--- config.mk ---
export PLATFORM = ihp-sg13g2
export DESIGN_NAME = ef_i2s_capture_ctrl
export DESIGN_NICKNAME = d
export VERILOG_FILES = /design/src/rtl/ef_i2s_capture_ctrl.sv
export SDC_FILE = /design/constraint.sdc
export NUM_CORES = 1
export LEC_CHECK = 0
export ABC_CLOCK_PERIOD_IN_PS = 1800
export BUFFER_PORTS_ARGS = -buffer_cell sg13g2_buf_4
export CAP_MARGIN = 40
export CELL_PAD_IN_SITES_DETAIL_PLACEMENT = 1
export CELL_PAD_IN_SITES_GLOBAL_PLACEMENT = 1
export CORE_UTILIZATION = 37
export DETAILED_ROUTE_END_ITERATION = 8
export GPL_ROUTABILITY_DRIVEN = 0
export GPL_TIMING_DRIVEN = 0
export PLACE_DENSITY = 0.85
export SLEW_MARGIN = 15
export SYNTH_ARGS = -nofsm -noshare
export SYNTH_HDL_FRONTEND = slang
export SYNTH_SLANG_ARGS = --single-unit
--- constraint.sdc ---
create_clock -name clk -period 1.8 [get_ports clk]
set_clock_uncertainty 0.1 [all_clocks]
set_input_delay 0.36 -clock clk [delete_from_list [all_inputs] [get_ports clk]]
set_output_delay 0.36 -clock clk [all_outputs]
set_load 0.05 [all_outputs]
--- src/rtl/ef_i2s_capture_ctrl.sv ---
// I2S capture sequencer: flushes the receive FIFO, waits for a trigger, then
// streams capture_len FIFO words through a one-entry output register.
module ef_i2s_capture_ctrl #(
  parameter int CW = 16
) (
  input  logic          clk,
  input  logic          rst,
  input  logic          start,
  input  logic          stop,
  input  logic [1:0]    trig_mode,
  input  logic [CW-1:0] capture_len,
  input  logic          vad_flag,
  input  logic          avg_flag,
  output logic          i2s_en,
  output logic          fifo_flush,
  output logic          fifo_rd,
  input  logic          fifo_empty,
  input  logic          fifo_full,
  input  logic [31:0]   fifo_rdata,
  output logic          m_valid,
  input  logic          m_ready,
  output logic [31:0]   m_data,
  output logic          m_last,
  output logic          busy,
  output logic          done,
  output logic          overrun,
  output logic [2:0]    state
);

  typedef enum logic [2:0] {
    S_IDLE    = 3'd0,
    S_FLUSH   = 3'd1,
    S_ARM     = 3'd2,
    S_CAPTURE = 3'd3,
    S_DRAIN   = 3'd4,
    S_DONE    = 3'd5
  } state_t;

  state_t        state_q, state_d;
  logic          m_valid_q, m_valid_d;
  logic          m_last_q, m_last_d;
  logic          overrun_q, overrun_d;
  logic [31:0]   m_data_q, m_data_d;
  logic [CW-1:0] cnt_q, cnt_d, cnt_inc;
  logic          trig_hit, pop, last_pop;

  always_comb begin
    case (trig_mode)
      2'b01:   trig_hit = vad_flag;
      2'b10:   trig_hit = avg_flag;
      default: trig_hit = 1'b1;
    endcase
  end

  // Counter saturates so continuous mode can never alias back onto capture_len.
  assign cnt_inc  = (cnt_q == '1) ? cnt_q : cnt_q + CW'(1);
  assign last_pop = (capture_len != '0) && (cnt_inc == capture_len);

  // On the trigger cycle the head word belongs to the capture, so ARM leaves it.
  always_comb begin
    fifo_rd = 1'b0;
    case (state_q)
      S_ARM:     fifo_rd = !fifo_empty && !trig_hit;
      S_CAPTURE: fifo_rd = !fifo_empty && (!m_valid_q || m_ready);
      default:   fifo_rd = 1'b0;
    endcase
    if (stop || rst) fifo_rd = 1'b0;
  end

  assign pop = fifo_rd && (state_q == S_CAPTURE);

  always_comb begin
    state_d   = state_q;
    m_valid_d = m_valid_q;
    m_last_d  = m_last_q;
    m_data_d  = m_data_q;
    overrun_d = overrun_q;
    cnt_d     = cnt_q;
    case (state_q)
      S_IDLE: begin
        if (start && !stop) begin
          state_d   = S_FLUSH;
          overrun_d = 1'b0;
          cnt_d     = '0;
        end
      end
      S_FLUSH: state_d = S_ARM;
      S_ARM: begin
        if (trig_hit) state_d = S_CAPTURE;
      end
      S_CAPTURE: begin
        if (fifo_full) overrun_d = 1'b1;
        if (pop) begin
          m_data_d  = fifo_rdata;
          m_valid_d = 1'b1;
          m_last_d  = last_pop;
          cnt_d     = cnt_inc;
          if (last_pop) state_d = S_DRAIN;
        end else if (m_valid_q && m_ready) begin
          m_valid_d = 1'b0;
          m_last_d  = 1'b0;
        end
      end
      S_DRAIN: begin
        if (m_ready) begin
          m_valid_d = 1'b0;
          m_last_d  = 1'b0;
          state_d   = S_DONE;
        end
      end
      S_DONE:  state_d = S_IDLE;
      default: state_d = S_IDLE;
    endcase
    if (stop && (state_q != S_IDLE)) begin
      state_d   = S_IDLE;
      m_valid_d = 1'b0;
      m_last_d  = 1'b0;
    end
  end

  always_ff @(posedge clk) begin
    if (rst) begin
      state_q   <= S_IDLE;
      m_valid_q <= 1'b0;
      m_last_q  <= 1'b0;
      m_data_q  <= '0;
      overrun_q <= 1'b0;
      cnt_q     <= '0;
    end else begin
      state_q   <= state_d;
      m_valid_q <= m_valid_d;
      m_last_q  <= m_last_d;
      m_data_q  <= m_data_d;
      overrun_q <= overrun_d;
      cnt_q     <= cnt_d;
    end
  end

  assign i2s_en     = (state_q == S_FLUSH) || (state_q == S_ARM) || (state_q == S_CAPTURE);
  assign fifo_flush = (state_q == S_FLUSH);
  assign busy       = (state_q != S_IDLE);
  assign done       = (state_q == S_DONE);
  assign m_valid    = m_valid_q;
  assign m_last     = m_last_q;
  assign m_data     = m_data_q;
  assign overrun    = overrun_q;
  assign state      = state_q;

endmodule

Yosys cells after proc, flatten, opt, wreduce, memory -nomap -nowiden
Index checks and enable logic that the tools add are counted.

storage, ports and cells
  register bits = 54
  input port bits = 59
  output and inout port bits = 43
  word-level logic and storage cells = 71

operators by class
  multiplexer cells = 22
  $add $sub $neg = 1
  eq/ne operators = 16
  reductions and logical operators = 26

operators by type and width
  cell                     number
  $mux W16                 3
  $pmux W16 S2             1
  $add A16 B1 Y16 const B  1
  $eq A16 B16 Y1           1
  $eq A16 B16 Y1 const B   1
  $reduce_bool A16 Y1      1
  $mux W3                  5
  $pmux W3 S5              1
  $ne A2 B2 Y1 const B     6
  $pmux W1 S2              5
  $reduce_and A3 Y1        3
  $logic_and A1 B1 Y1      7
  $mux W1                  7
  $eq A3 B2 Y1 const B     2
  $eq A3 B3 Y1 const B     2
  $reduce_and A5 Y1        1
  $logic_not A1 Y1         4
  $logic_or A1 B1 Y1       4
  $reduce_bool A2 Y1       2
  $eq A3 B1 Y1 const B     1
  $logic_not A3 Y1         1
  $ne A3 B2 Y1 const B     1
  $reduce_bool A3 Y1       1
  $eq A2 B1 Y1 const B     1
  3 further kinds          3

Depth between registers and ports, before layout
Gate-level depths: netlist (run 1).

  depth in word-level cells = 9
  gate-level depth with buffers = 10
  mapped depth without buffers = 7

Worst setup path before layout (run 1)
OpenSTA, ideal clock, no wires.

  path type = input -> output
  start = input rst
  end = output fifo_rd
  buffers on the path = 1
  setup slack = 21 ps
  data arrival time = 1319 ps
  cell stages on the path = 4
  required time = 1340 ps
  cells stage by stage = buf_1 nor2_1 nand2b_1 nor4_1

on the way
  cells in the longest elaborated chain, start to end = 2

ends and longest elaborated chain
  what                RTL line  RTL
  start, declared     7         input logic rst,
  $logic_or A1 B1 Y1  67        if (stop || rst) fifo_rd = 1'b0;
  $mux W1             67
  end, declared       16        output logic fifo_rd,

No other way between the ends.

Final worst setup path (run 1)
  start = input rst
  end = register m_last_q (netlist: m_last)

on the way
  cells in the longest elaborated chain, start to end = 5
  elaborated cells on any way between the ends = 8
  classes of those cells = eq/ne: 1; mux: 3; reduce/logical: 4

ends and longest elaborated chain
  what                                                                      RTL line  RTL
  $logic_or A1 B1 Y1                                                        67
  $mux W1                                                                   67
  $logic_and A1 B1 Y1                                                       70        assign pop = fifo_rd && (state_q == S_CAPTURE);
  $ne A3 B2 Y1 (no source line) / $mux W1 (equally long branches)           --
  $reduce_and A3 Y1 (no source line) / $pmux W1 S2 (equally long branches)  --
  end signal, assigned                                                      132       m_last_q <= m_last_d;
  end, declared                                                             41        logic m_last_q, m_last_d;

Several ways; a longest one is shown, not always the timed one.
A chain may end at the register's enable or synchronous reset.

==> results of run 1 <==
-- final timing paths --
check                                      startpoint  slack, ps                 endpoint
worst max-delay path                              rst        -60      m_last$_SDFFE_PP0P_
worst min-delay path                   fifo_rdata[25]        190  m_data[25]$_SDFFE_PP0P_
worst max register to register  cnt_q[3]$_SDFFE_PP0P_        -30      m_last$_SDFFE_PP0P_
worst min register to register   overrun$_SDFFE_PP0P_        200     overrun$_SDFFE_PP0P_
-- registers in the layout, summed over array words and instances (netlist names) --
signal,cells
m_last,1
overrun,1
m_valid,1
cnt_q,16
m_data,32
state,3
-- cells by family after synthesis --
family	count (synthesis)	share of synthesized area, %
buffers and inverters	57	6.96
AO/OA/AOI/OAI	111	17.0
XOR/XNOR	6	1.36
other	1	0.113
flip-flops	54	41.2
multiplexers	6	1.70
AND/OR/NAND/NOR	225	31.6
-- synthesized netlist by cell type, drive strengths merged (2+ instances only) --
cell type | instances | share of area, %
nand3 | 14 | 2.0
nand4 | 13 | 2.2
buf | 40 | 5.5
or4 | 3 | 0.68
mux2 | 6 | 1.7
a221oi | 7 | 1.6
xor2 | 3 | 0.68
and3 | 6 | 1.2
a21o | 8 | 1.6
nor2b | 15 | 2.2
and4 | 8 | 1.8
dfrbpq | 54 | 41
o21ai | 25 | 3.5
and2 | 12 | 1.7
nand2 | 85 | 9.6
nor2 | 29 | 3.3
nor4 | 12 | 2.9
inv | 17 | 1.4
nand3b | 2 | 0.40
nand2b | 8 | 1.1
nor3 | 15 | 2.1
a21oi | 61 | 8.6
or2 | 2 | 0.28
a22oi | 10 | 1.7
xnor2 | 3 | 0.68
-- cell type report --
| type | count | share of cell area (%) |
|---|---|---|
| buffer | 33 | 3.18 |
| clock buffer | 9 | 1.41 |
| clock inverter | 2 | 0.118 |
| inverter | 17 | 1.00 |
| multi-input combinational | 348 | 36.6 |
| sequential | 54 | 28.8 |
| tie | 54 | 4.24 |
| timing repair buffer | 184 | 24.7 |
-- critical path, delay by kind of cell --
family | cells | cell delay [ps]
buffers and inverters | 4 | 460
AO/OA/AOI/OAI | 1 | 40
AND/OR/NAND/NOR | 6 | 1010
-- per-stage QoR --
step                      setup WS [ps]  instance area (um^2)
final                             -61.2                  9250
after global routing               -156                  9250
after CTS                         0.184                  9040
after detailed placement           -443                  8460
after global placement             -303                  8250
after floorplan                    20.9                  6800
-- repair_timing --
action	4_1_cts	5_1_grt
setup buffers	42	15
pin swaps	24	19
gates resized for setup	42	26
setup endpoints to repair	31	31
gates cloned	0	0
-- routing by layer --
layer | vias up | share of wire (%) | wire length, um
Metal5 | - | 0.036 | 7
Metal4 | 2 | 5.2 | 1020
Metal3 | 153 | 40 | 7810
Metal2 | 1914 | 55 | 10900
Metal1 | 2066 | - | -
-- power by group through the flow --
stage	clock, mW	combinational (mW)	sequential (mW)
after floorplan	0	0.0814	1.65
after global placement	0	0.192	1.65
after detailed placement	0	0.201	1.65
after CTS	0.479	0.204	1.62
after global routing	0.519	0.228	1.62
final	0.455	0.210	1.62
==> out/qor.csv, run 1 <==
stage,metric,value,unit
sta,unrepaired setup endpoints after global routing,true,
clock_network,TritonCTS clock tree,built,
flow_run,Max-Cap Viols,0,
worst_setup_path,crit path launch type,primary input,
hold_path,class of the worst hold path,in2reg,
sta,fin crit period,1860,ps
sta,final hold slack,191,ps
finish,most frequent cells in the layout,"117 x buf_4, 85 x nand2_1, 82 x buf_1",
finish,fillers,1217,
sta,fin. max-slew vios,0,
global_routing,Metal4 Usage GRT,0.310,%
floorplan,n_taps,0,
global_routing,global-route wire length before repair,29.8,mm
finish,fin cells,701,
synthesis,Post-Syn Area,6420,um^2
finish,FF/Latch Area,2670,um^2
power,Pwr Total,2.29,mW
global_routing,All-Layer GR Usage,9.31,%
synthesis,Ys Warns,1,
worst_setup_path,Worst setup EP type,flip-flop,
global_routing,largest net degree at the start of global routing,9,
sta,worst-margin pin slew,295,ps
global_routing,vias in the first global route,4210,
synthesis,"Seq/Total Area, Yosys",41.2,%
floorplan,Ports,102,
floorplan,DIE WIDTH,167,um
outcome,failing checks,setup timing,
sta,Slew headroom,88.2,%
worst_setup_path,CP max-delay cell,or4_1,
sta,post-route setup TNS,-139,ps
finish,"most common cell after layout, fill and taps aside",buf_4,
drt,Vias/cell,5.90,
sta,hold violation count in the final report,0,
clock_network,root buffer cell,buf_4,
power,Net Sw Power,378,uW
floorplan,initial core utilization,38.1,%
sta,Setup Viol. Count Final,3,
clock_network,CTS buffer count,9,
worst_setup_path,peak fanout along the critical path,8,
finish,multi-input logic area,3380,um^2
power,internal power,1.91,mW
sta,max-fanout violation count,0,
finish,share of cells above drive strength 1,24.4,%
floorplan,Die ar.,27800,um^2
synthesis,Post-synth top flop,dfrbpq_1,
drt,DR vias,4135,
drt,final WL,19.7,mm
clock_network,htree depth,3,
global_routing,GRT Metal3 Usage,13.0,%
power,Flop pwr share,70.9,%
place,HPWL after DPL,14.8,mm
clock_network,CTS max path bufs,2,
drt,Iter 0 DRT Violations,360,
place,Port Buffers,100,
synthesis,"Distinct cells, synth",32,
drt,Pre-antenna DRT Iters,4,
worst_setup_path,Worst Path Required,1810,ps
clock_network,Sink Count,54,
finish,ant diodes,0,
global_routing,initial antenna violation count,0,
drt,ANT nets after route,0,
synthesis,Yosys reg bits,54,
outcome,status,"complete, but fails checks",
hold_path,Worst Hold Depth,3,
worst_setup_path,Worst EP arrival,1870,ps
power,Max IR drop VDD,0.00266,V
sta,Final Cycle Share,103,%
clock_network,clock-pin slew on the worst setup and hold paths,50,ps
finish,Final Util,54.9,%
drt,routed length per instance,28.1,um
place,cell count after placement,641,
finish,Area Overhead vs Synth,44.1,%
clock_network,hold_buf cts,0,
power,Combinational Power Share,9.2,%
power,Net Sw Frac,16.5,%
power,PD cells,247,nW/um^2
synthesis,syn avg cell area,14.0,um^2
floorplan,row count,34,
floorplan,Core Region,16800,um^2
global_routing,busiest grt layer,Metal2,
floorplan,Die Y,167,um
drt,drc violations,0,
clock_network,Skew-Pair Late Insertion Delay,230,ps
sta,fmax,0.537,GHz
power,Clock power frac,19.9,%
synthesis,Syn Inst Count,460,
worst_setup_path,WS Path Type,in2reg,
finish,Layout Nets,760,
sta,Final WS setup,-61.2,ps
global_routing,Metal2 Use GR,25.4,%
worst_setup_path,reg2reg path depth,10,
global_routing,Overflow after GRT,0,
worst_setup_path,CP peak stage delay,230,ps
power,leakage,454,nW
worst_setup_path,most frequent CP cell,buf_4,
worst_setup_path,"critical path, cell by cell","buf_1, buf_4, nor3_2, and4_1, buf_4, nand3_1, or4_1, nor4_2, nand4_1, buf_2, o21ai_1",
Note: power is estimated with default switching activity, not from simulation.
==> run 2: changes to the inputs <==
--- a/config.mk
+++ b/config.mk
@@ -11,6 +11,8 @@
 export CELL_PAD_IN_SITES_DETAIL_PLACEMENT = 1
 export CELL_PAD_IN_SITES_GLOBAL_PLACEMENT = 1
 export CORE_UTILIZATION = 37
+export CTS_BUF_LIST = sg13g2_buf_8 sg13g2_buf_16
+export CTS_CLUSTER_DIAMETER = 150
 export DETAILED_ROUTE_END_ITERATION = 8
 export GPL_ROUTABILITY_DRIVEN = 0
 export GPL_TIMING_DRIVEN = 0
==> out/qor.csv, run 2 (synthesis results as in run 1) <==
stage,metric,value,unit,change
drt,routed length per instance,28.1,um,about the same
drt,Iter 0 DRT Violations,320,,was 360
finish,"most common cell after layout, fill and taps aside",buf_4,,unchanged
worst_setup_path,Worst EP arrival,1820,ps,was 1870 ps
clock_network,Sink Count,54,,unchanged
global_routing,largest net degree at the start of global routing,9,,unchanged
clock_network,htree depth,3,,unchanged
global_routing,vias in the first global route,4179,,"was 4,210"
global_routing,global-route wire length before repair,29.5,mm,was 29.8 mm
sta,Slew headroom,88.0,%,was 88.2%
worst_setup_path,Worst R2R Setup Slack,-90,ps,was -30 ps
floorplan,row count,34,,unchanged
clock_network,root buffer cell,buf_8,,was buf_4
worst_setup_path,Worst setup EP type,flip-flop,,unchanged
sta,fin. max-slew vios,0,,unchanged
finish,ant diodes,0,,unchanged
clock_network,CTS buffer count,9,,unchanged
outcome,failing checks,setup timing,,unchanged
drt,Vias/cell,5.86,,was 5.90
worst_setup_path,WS Path Type,reg2reg,,was in2reg
hold_path,class of the worst hold path,reg2reg,,was in2reg
worst_setup_path,Worst Path Required,1740,ps,was 1810 ps
global_routing,initial antenna violation count,0,,unchanged
flow_run,Max-Cap Viols,0,,unchanged
sta,max-fanout violation count,0,,unchanged
finish,share of cells above drive strength 1,24.7,%,was 24.4%
clock_network,CTS max path bufs,2,,unchanged
drt,ANT nets after route,0,,unchanged
sta,fin crit period,1890,ps,was 1860 ps
worst_setup_path,end of the critical path,state[0]$_SDFFE_PP0P_,,was m_last$_SDFFE_PP0P_
clock_network,TritonCTS clock tree,built,,unchanged
worst_setup_path,endpoint of the lowest-slack register-to-register path,state[0]$_SDFFE_PP0P_,,was m_last$_SDFFE_PP0P_
drt,drc violations,0,,unchanged
clock_network,Skew-Pair Late Insertion Delay,170,ps,was 230 ps
outcome,status,"complete, but fails checks",,unchanged
worst_setup_path,reg2reg path depth,13,,was 10
floorplan,DIE WIDTH,167,um,unchanged
floorplan,initial core utilization,38.1,%,unchanged
drt,final WL,19.8,mm,was 19.7 mm
global_routing,All-Layer GR Usage,9.19,%,was 9.31%
worst_setup_path,worst flop-to-flop path startpoint,cnt_q[1]$_SDFFE_PP0P_,,was cnt_q[3]$_SDFFE_PP0P_
sta,Final WS setup,-88.0,ps,was -61.2 ps
floorplan,Core Region,16800,um^2,unchanged
sta,worst-margin pin slew,300,ps,was 295 ps
floorplan,Die Y,167,um,unchanged
floorplan,Die ar.,27800,um^2,unchanged
place,HPWL after DPL,14.8,mm,unchanged
power,Max IR drop VDD,0.00514,V,was 0.00266 V
power,Pwr Total,2.52,mW,was 2.29 mW
power,PD cells,269,nW/um^2,was 247 nW/um^2
finish,Layout Nets,764,,was 760
floorplan,n_taps,0,,unchanged
power,leakage,449,nW,was 454 nW
sta,Setup Viol. Count Final,4,,was 3
finish,most frequent cells in the layout,"107 x buf_4, 85 x nand2_1, 81 x buf_1",,"was 117 x buf_4, 85 x nand2_1, 82 x buf_1"
worst_setup_path,peak fanout along the critical path,8,,unchanged
sta,Final Cycle Share,105,%,was 103%
finish,Area Overhead vs Synth,45.8,%,was 44.1%
hold_path,Worst Hold Depth,2,,was 3
worst_setup_path,crit path launch type,flip-flop,,was primary input
sta,hold violation count in the final report,0,,unchanged
clock_network,clock-pin slew on the worst setup and hold paths,30,ps,was 50 ps
worst_setup_path,startpoint of the worst setup timing path,cnt_q[1]$_SDFFE_PP0P_,,was rst
finish,fillers,1209,,"was 1,217"
finish,max FFs per register,32,,unchanged
global_routing,Overflow after GRT,0,,unchanged
drt,Pre-antenna DRT Iters,4,,unchanged
floorplan,Ports,102,,unchanged
sta,unrepaired setup endpoints after global routing,true,,unchanged
sta,final hold slack,196,ps,was 191 ps
drt,DR vias,4128,,"was 4,135"
sta,fmax,0.530,GHz,was 0.537 GHz
place,Port Buffers,100,,unchanged
[run 2: worst min path at each step]
stage | start | endpoint | slack, ps
6_report | overrun$_SDFFE_PP0P_ | overrun$_SDFFE_PP0P_ | 200
5_1_grt | overrun$_SDFFE_PP0P_ | overrun$_SDFFE_PP0P_ | 220
4_1_cts | overrun$_SDFFE_PP0P_ | overrun$_SDFFE_PP0P_ | 200
3_5_place_dp | overrun$_SDFFE_PP0P_ | overrun$_SDFFE_PP0P_ | 190
3_3_place_gp | overrun$_SDFFE_PP0P_ | overrun$_SDFFE_PP0P_ | 180
2_1_floorplan | cnt_q[6]$_SDFFE_PP0P_ | cnt_q[6]$_SDFFE_PP0P_ | 190
[run 2: worst max-delay path, cell delays in order, from the launching register on]
cell      delay (ps)
dfrbpq_2         190
buf_8             70
nand4_1          140
buf_2            130
buf_8             90
buf_1             80
or4_1            240
buf_8            100
buf_1             80
a21oi_1           90
o21ai_1           90
and4_1           120
and3_1           100
a221oi_1         130
[run 2: timing repair]
item | CTS | global route
hold buffers | 0 | 0
resized for setup | 43 | 28
setup buffers | 39 | 22
endpoints found under the setup margin | 32 | 31
pin swaps | 22 | 26
[run 2: where the power goes]
| part | switching (mW) | internal [mW] |
|---|---|---|
| registers | 0.00229 | 1.63 |
| logic | 0.111 | 0.102 |
| clock network | 0.302 | 0.372 |
[run 2: layout make-up]
cell class / count / area, um^2 / area share [%]
plain buffers: 34 / 314 / 3.35
clock buffers: 9 / 212 / 2.27
clock inverters: 2 / 10.9 / 0.116
inverters: 17 / 92.5 / 0.989
multi-input cells: 348 / 3400 / 36.3
flip-flops and latches: 54 / 2660 / 28.4
tie cells: 54 / 392 / 4.19
repair buffers: 187 / 2280 / 24.4
[run 2: per-stage QoR]
step | instance area, um^2 | TNS, ps | instances | utilization (%) | worst slack [ps]
finish | 9360 | -294 | 705 | 55.6 | -88.0
global route | 9360 | -788 | 705 | 55.6 | -211
CTS | 9090 | -0.630 | 686 | 54.0 | -0.630
detailed placement | 8460 | -12420 | 641 | 50.2 | -443
global placement | 8250 | -3870 | 613 | 49.0 | -303
floorplan | 6800 | 0 | 513 | - | 20.9
[run 2: routing by layer]
metal	global-route usage [%]	wire, um	up-vias
Metal5	0	0	-
Metal1	-	-	2075
Metal3	13.1	7770	131
Metal4	0.163	829	0
Metal2	24.9	11200	1922
==> run 3: changes to the inputs <==
--- a/config.mk
+++ b/config.mk
@@ -5,18 +5,18 @@
 export SDC_FILE = /design/constraint.sdc
 export NUM_CORES = 1
 export LEC_CHECK = 0
-export ABC_CLOCK_PERIOD_IN_PS = 1800
+export ABC_CLOCK_PERIOD_IN_PS = 2350
 export BUFFER_PORTS_ARGS = -buffer_cell sg13g2_buf_4
 export CAP_MARGIN = 40
 export CELL_PAD_IN_SITES_DETAIL_PLACEMENT = 1
 export CELL_PAD_IN_SITES_GLOBAL_PLACEMENT = 1
-export CORE_UTILIZATION = 37
+export CORE_UTILIZATION = 45
 export CTS_BUF_LIST = sg13g2_buf_8 sg13g2_buf_16
 export CTS_CLUSTER_DIAMETER = 150
 export DETAILED_ROUTE_END_ITERATION = 8
 export GPL_ROUTABILITY_DRIVEN = 0
 export GPL_TIMING_DRIVEN = 0
-export PLACE_DENSITY = 0.85
+export PLACE_DENSITY = 0.95
 export SLEW_MARGIN = 15
 export SYNTH_ARGS = -nofsm -noshare
 export SYNTH_HDL_FRONTEND = slang
==> constraint.sdc (replaced) <==
create_clock -name clk -period 2.35 [get_ports clk]
set_clock_uncertainty 0.1 [all_clocks]
set_input_delay 0.47 -clock clk [delete_from_list [all_inputs] [get_ports clk]]
set_output_delay 0.47 -clock clk [all_outputs]
set_load 0.05 [all_outputs]
==> out/qor.csv, run 3 (synthesis results as in run 1) <==
stage,metric,value,unit,change
drt,final WL,18.0,mm,was 19.8 mm
floorplan,Ports,102,,unchanged
worst_setup_path,Worst setup EP type,flip-flop,,unchanged
worst_setup_path,CP peak stage delay,230,ps,was 240 ps
place,placed cell areas,8460,um^2,unchanged
finish,fin cells,660,,was 705
sta,Slew headroom,87.7,%,was 88.0%
floorplan,DIE WIDTH,154,um,was 167 um
floorplan,Core Region,13900,um^2,"was 16,800 um^2"
place,HPWL after DPL,15.0,mm,was 14.8 mm
sta,Final Cycle Share,92.2,%,was 105%
place,Port Buffers,100,,unchanged
global_routing,vias in the first global route,4119,,"was 4,179"
finish,fillers,1020,,"was 1,209"
power,PD cells,219,nW/um^2,was 269 nW/um^2
power,Net Sw Power,304,uW,was 415 uW
hold_path,class of the worst hold path,reg2reg,,unchanged
worst_setup_path,WS Path Type,reg2reg,,unchanged
worst_setup_path,Worst Path Required,2280,ps,was 1740 ps
floorplan,row count,31,,was 34
finish,most frequent cells in the layout,"104 x buf_4, 85 x nand2_1, 61 x a21oi_1",,"was 107 x buf_4, 85 x nand2_1, 81 x buf_1"
drt,drc violations,0,,unchanged
floorplan,Die Y,154,um,was 167 um
sta,hold violation count in the final report,0,,unchanged
sta,Setup Viol. Count Final,0,,was 4
global_routing,Overflow after GRT,0,,unchanged
sta,Final WS setup,184,ps,was -88.0 ps
floorplan,Die ar.,23800,um^2,"was 27,800 um^2"
finish,Area Overhead vs Synth,36.3,%,was 45.8%
clock_network,Skew-Pair Late Insertion Delay,170,ps,about the same
sta,max-fanout violation count,0,,unchanged
floorplan,initial core utilization,46.0,%,was 38.1%
power,internal power,1.61,mW,was 2.10 mW
finish,share of cells above drive strength 1,20.5,%,was 24.7%
worst_setup_path,worst flop-to-flop path startpoint,cnt_q[10]$_SDFFE_PP0P_,,was cnt_q[1]$_SDFFE_PP0P_
flow_run,Max-Cap Viols,0,,unchanged
sta,post-route setup TNS,0,ps,was -294 ps
clock_network,clock-pin slew on the worst setup and hold paths,30,ps,about the same
worst_setup_path,Worst EP arrival,2100,ps,was 1820 ps
drt,Iter 0 DRT Violations,280,,was 320
clock_network,root buffer cell,buf_8,,unchanged
sta,fin crit period,2170,ps,was 1890 ps
worst_setup_path,crit path launch type,flip-flop,,unchanged
place,dpl ws,13.3,ps,was -443 ps
sta,fin. max-slew vios,0,,unchanged
floorplan,n_taps,0,,unchanged
finish,ant diodes,0,,unchanged
clock_network,hold_buf cts,0,,unchanged
outcome,status,completed,,"was complete, but fails checks"
power,Combinational Power Share,8.2,%,was 8.5%
worst_setup_path,"critical path, cell by cell","buf_2, buf_1, nand4_1, buf_1, or4_1, buf_2, buf_1, a221oi_1, o21ai_1, and4_1, and3_1, a221oi_1",,"was buf_8, nand4_1, buf_2, buf_8, buf_1, or4_1, buf_8, buf_1, a21oi_1, o21ai_1, and4_1, and3_1, a221oi_1"
power,Clock power frac,26.6,%,was 26.8%
worst_setup_path,peak fanout along the critical path,8,,unchanged
sta,unrepaired setup endpoints after global routing,false,,was true
drt,Vias/cell,6.03,,was 5.86
finish,Layout Nets,719,,was 764
power,Pwr Total,1.91,mW,was 2.52 mW
power,Max IR drop VDD,0.00276,V,was 0.00514 V
sta,fmax,0.462,GHz,was 0.530 GHz
global_routing,All-Layer GR Usage,10.3,%,was 9.19%
finish,max FFs per register,32,,unchanged
clock_network,Sink Count,54,,unchanged
global_routing,global-route wire length before repair,28.3,mm,was 29.5 mm
worst_setup_path,startpoint of the worst setup timing path,cnt_q[10]$_SDFFE_PP0P_,,was cnt_q[1]$_SDFFE_PP0P_
power,Flop pwr share,65.3,%,was 64.7%
drt,ANT nets after route,0,,unchanged
power,leakage,297,nW,was 449 nW
worst_setup_path,CP max-delay cell,or4_1,,unchanged
clock_network,CTS max path bufs,2,,unchanged
power,Net Sw Frac,15.9,%,was 16.5%
drt,Pre-antenna DRT Iters,5,,was 4
drt,routed length per instance,27.3,um,was 28.1 um
worst_setup_path,most frequent CP cell,buf_1,,was buf_8
clock_network,htree depth,3,,unchanged
clock_network,TritonCTS clock tree,built,,unchanged
place,cell count after placement,641,,unchanged
finish,fin area,8750,um^2,was 9360 um^2
hold_path,Worst Hold Launch,m_data[23]$_SDFFE_PP0P_,,was overrun$_SDFFE_PP0P_
sta,final hold slack,198,ps,was 196 ps
finish,Final Util,62.7,%,was 55.6%
finish,"most common cell after layout, fill and taps aside",buf_4,,unchanged
sta,worst-margin pin slew,308,ps,was 300 ps
drt,DR vias,3979,,"was 4,128"
global_routing,largest net degree at the start of global routing,9,,unchanged
clock_network,CTS buffer count,9,,unchanged
global_routing,initial antenna violation count,0,,unchanged
## run 3: changes by cell type in the layout (fill, tap and decap cells not counted), sizes merged
cell	change
buf	-45
## run 3: layer usage
layer / wire length [um] / GRT usage, % / share of wire [%] / vias to the layer above
Metal1: - / - / - / 1988
Metal2: 9480 / 26.6 / 53 / 1872
Metal3: 7960 / 15.8 / 44 / 115
Metal4: 541 / 0.0575 / 3.0 / 4
Metal5: 17 / 0 / 0.094 / -
## run 3: power by group through the flow
stage | Clock [mW] | Sequential (mW) | Combinational [mW]
floorplan | 0 | 1.26 | 0.0623
global placement | 0 | 1.26 | 0.146
detailed placement | 0 | 1.26 | 0.153
CTS | 0.520 | 1.25 | 0.153
global route | 0.552 | 1.25 | 0.170
finish | 0.508 | 1.25 | 0.156
## run 3: worst max-delay path: cells and delay by family, from the launching register on
kind	cells	cell delay [ps]
compound gates	3	430
buf+inv	5	730
flops	1	180
simple gates	4	590
## run 3: layout make-up
cell class	count	area (um^2)	share of cell area (%)
timing repair buffer	136	1720	19.7
tie	54	392	4.48
clock buffer	9	212	2.43
clock inverter	2	10.9	0.124
inverter	17	92.5	1.06
multi-input combinational	348	3320	37.9
sequential	54	2650	30.2
buffer	40	354	4.04
## run 3: worst paths after layout
kind | slack, ps | depth (start not counted) | to
min reg2reg | 200 | 2 | m_data[23]$_SDFFE_PP0P_
min | 200 | 2 | m_data[23]$_SDFFE_PP0P_
max reg2reg | 180 | 12 | state[0]$_SDFFE_PP0P_
max | 180 | 12 | state[0]$_SDFFE_PP0P_
## run 3: repair_timing
action	CTS	global route
setup buffers	0	8
endpoints found under the setup margin	0	3
gates resized for setup	0	2
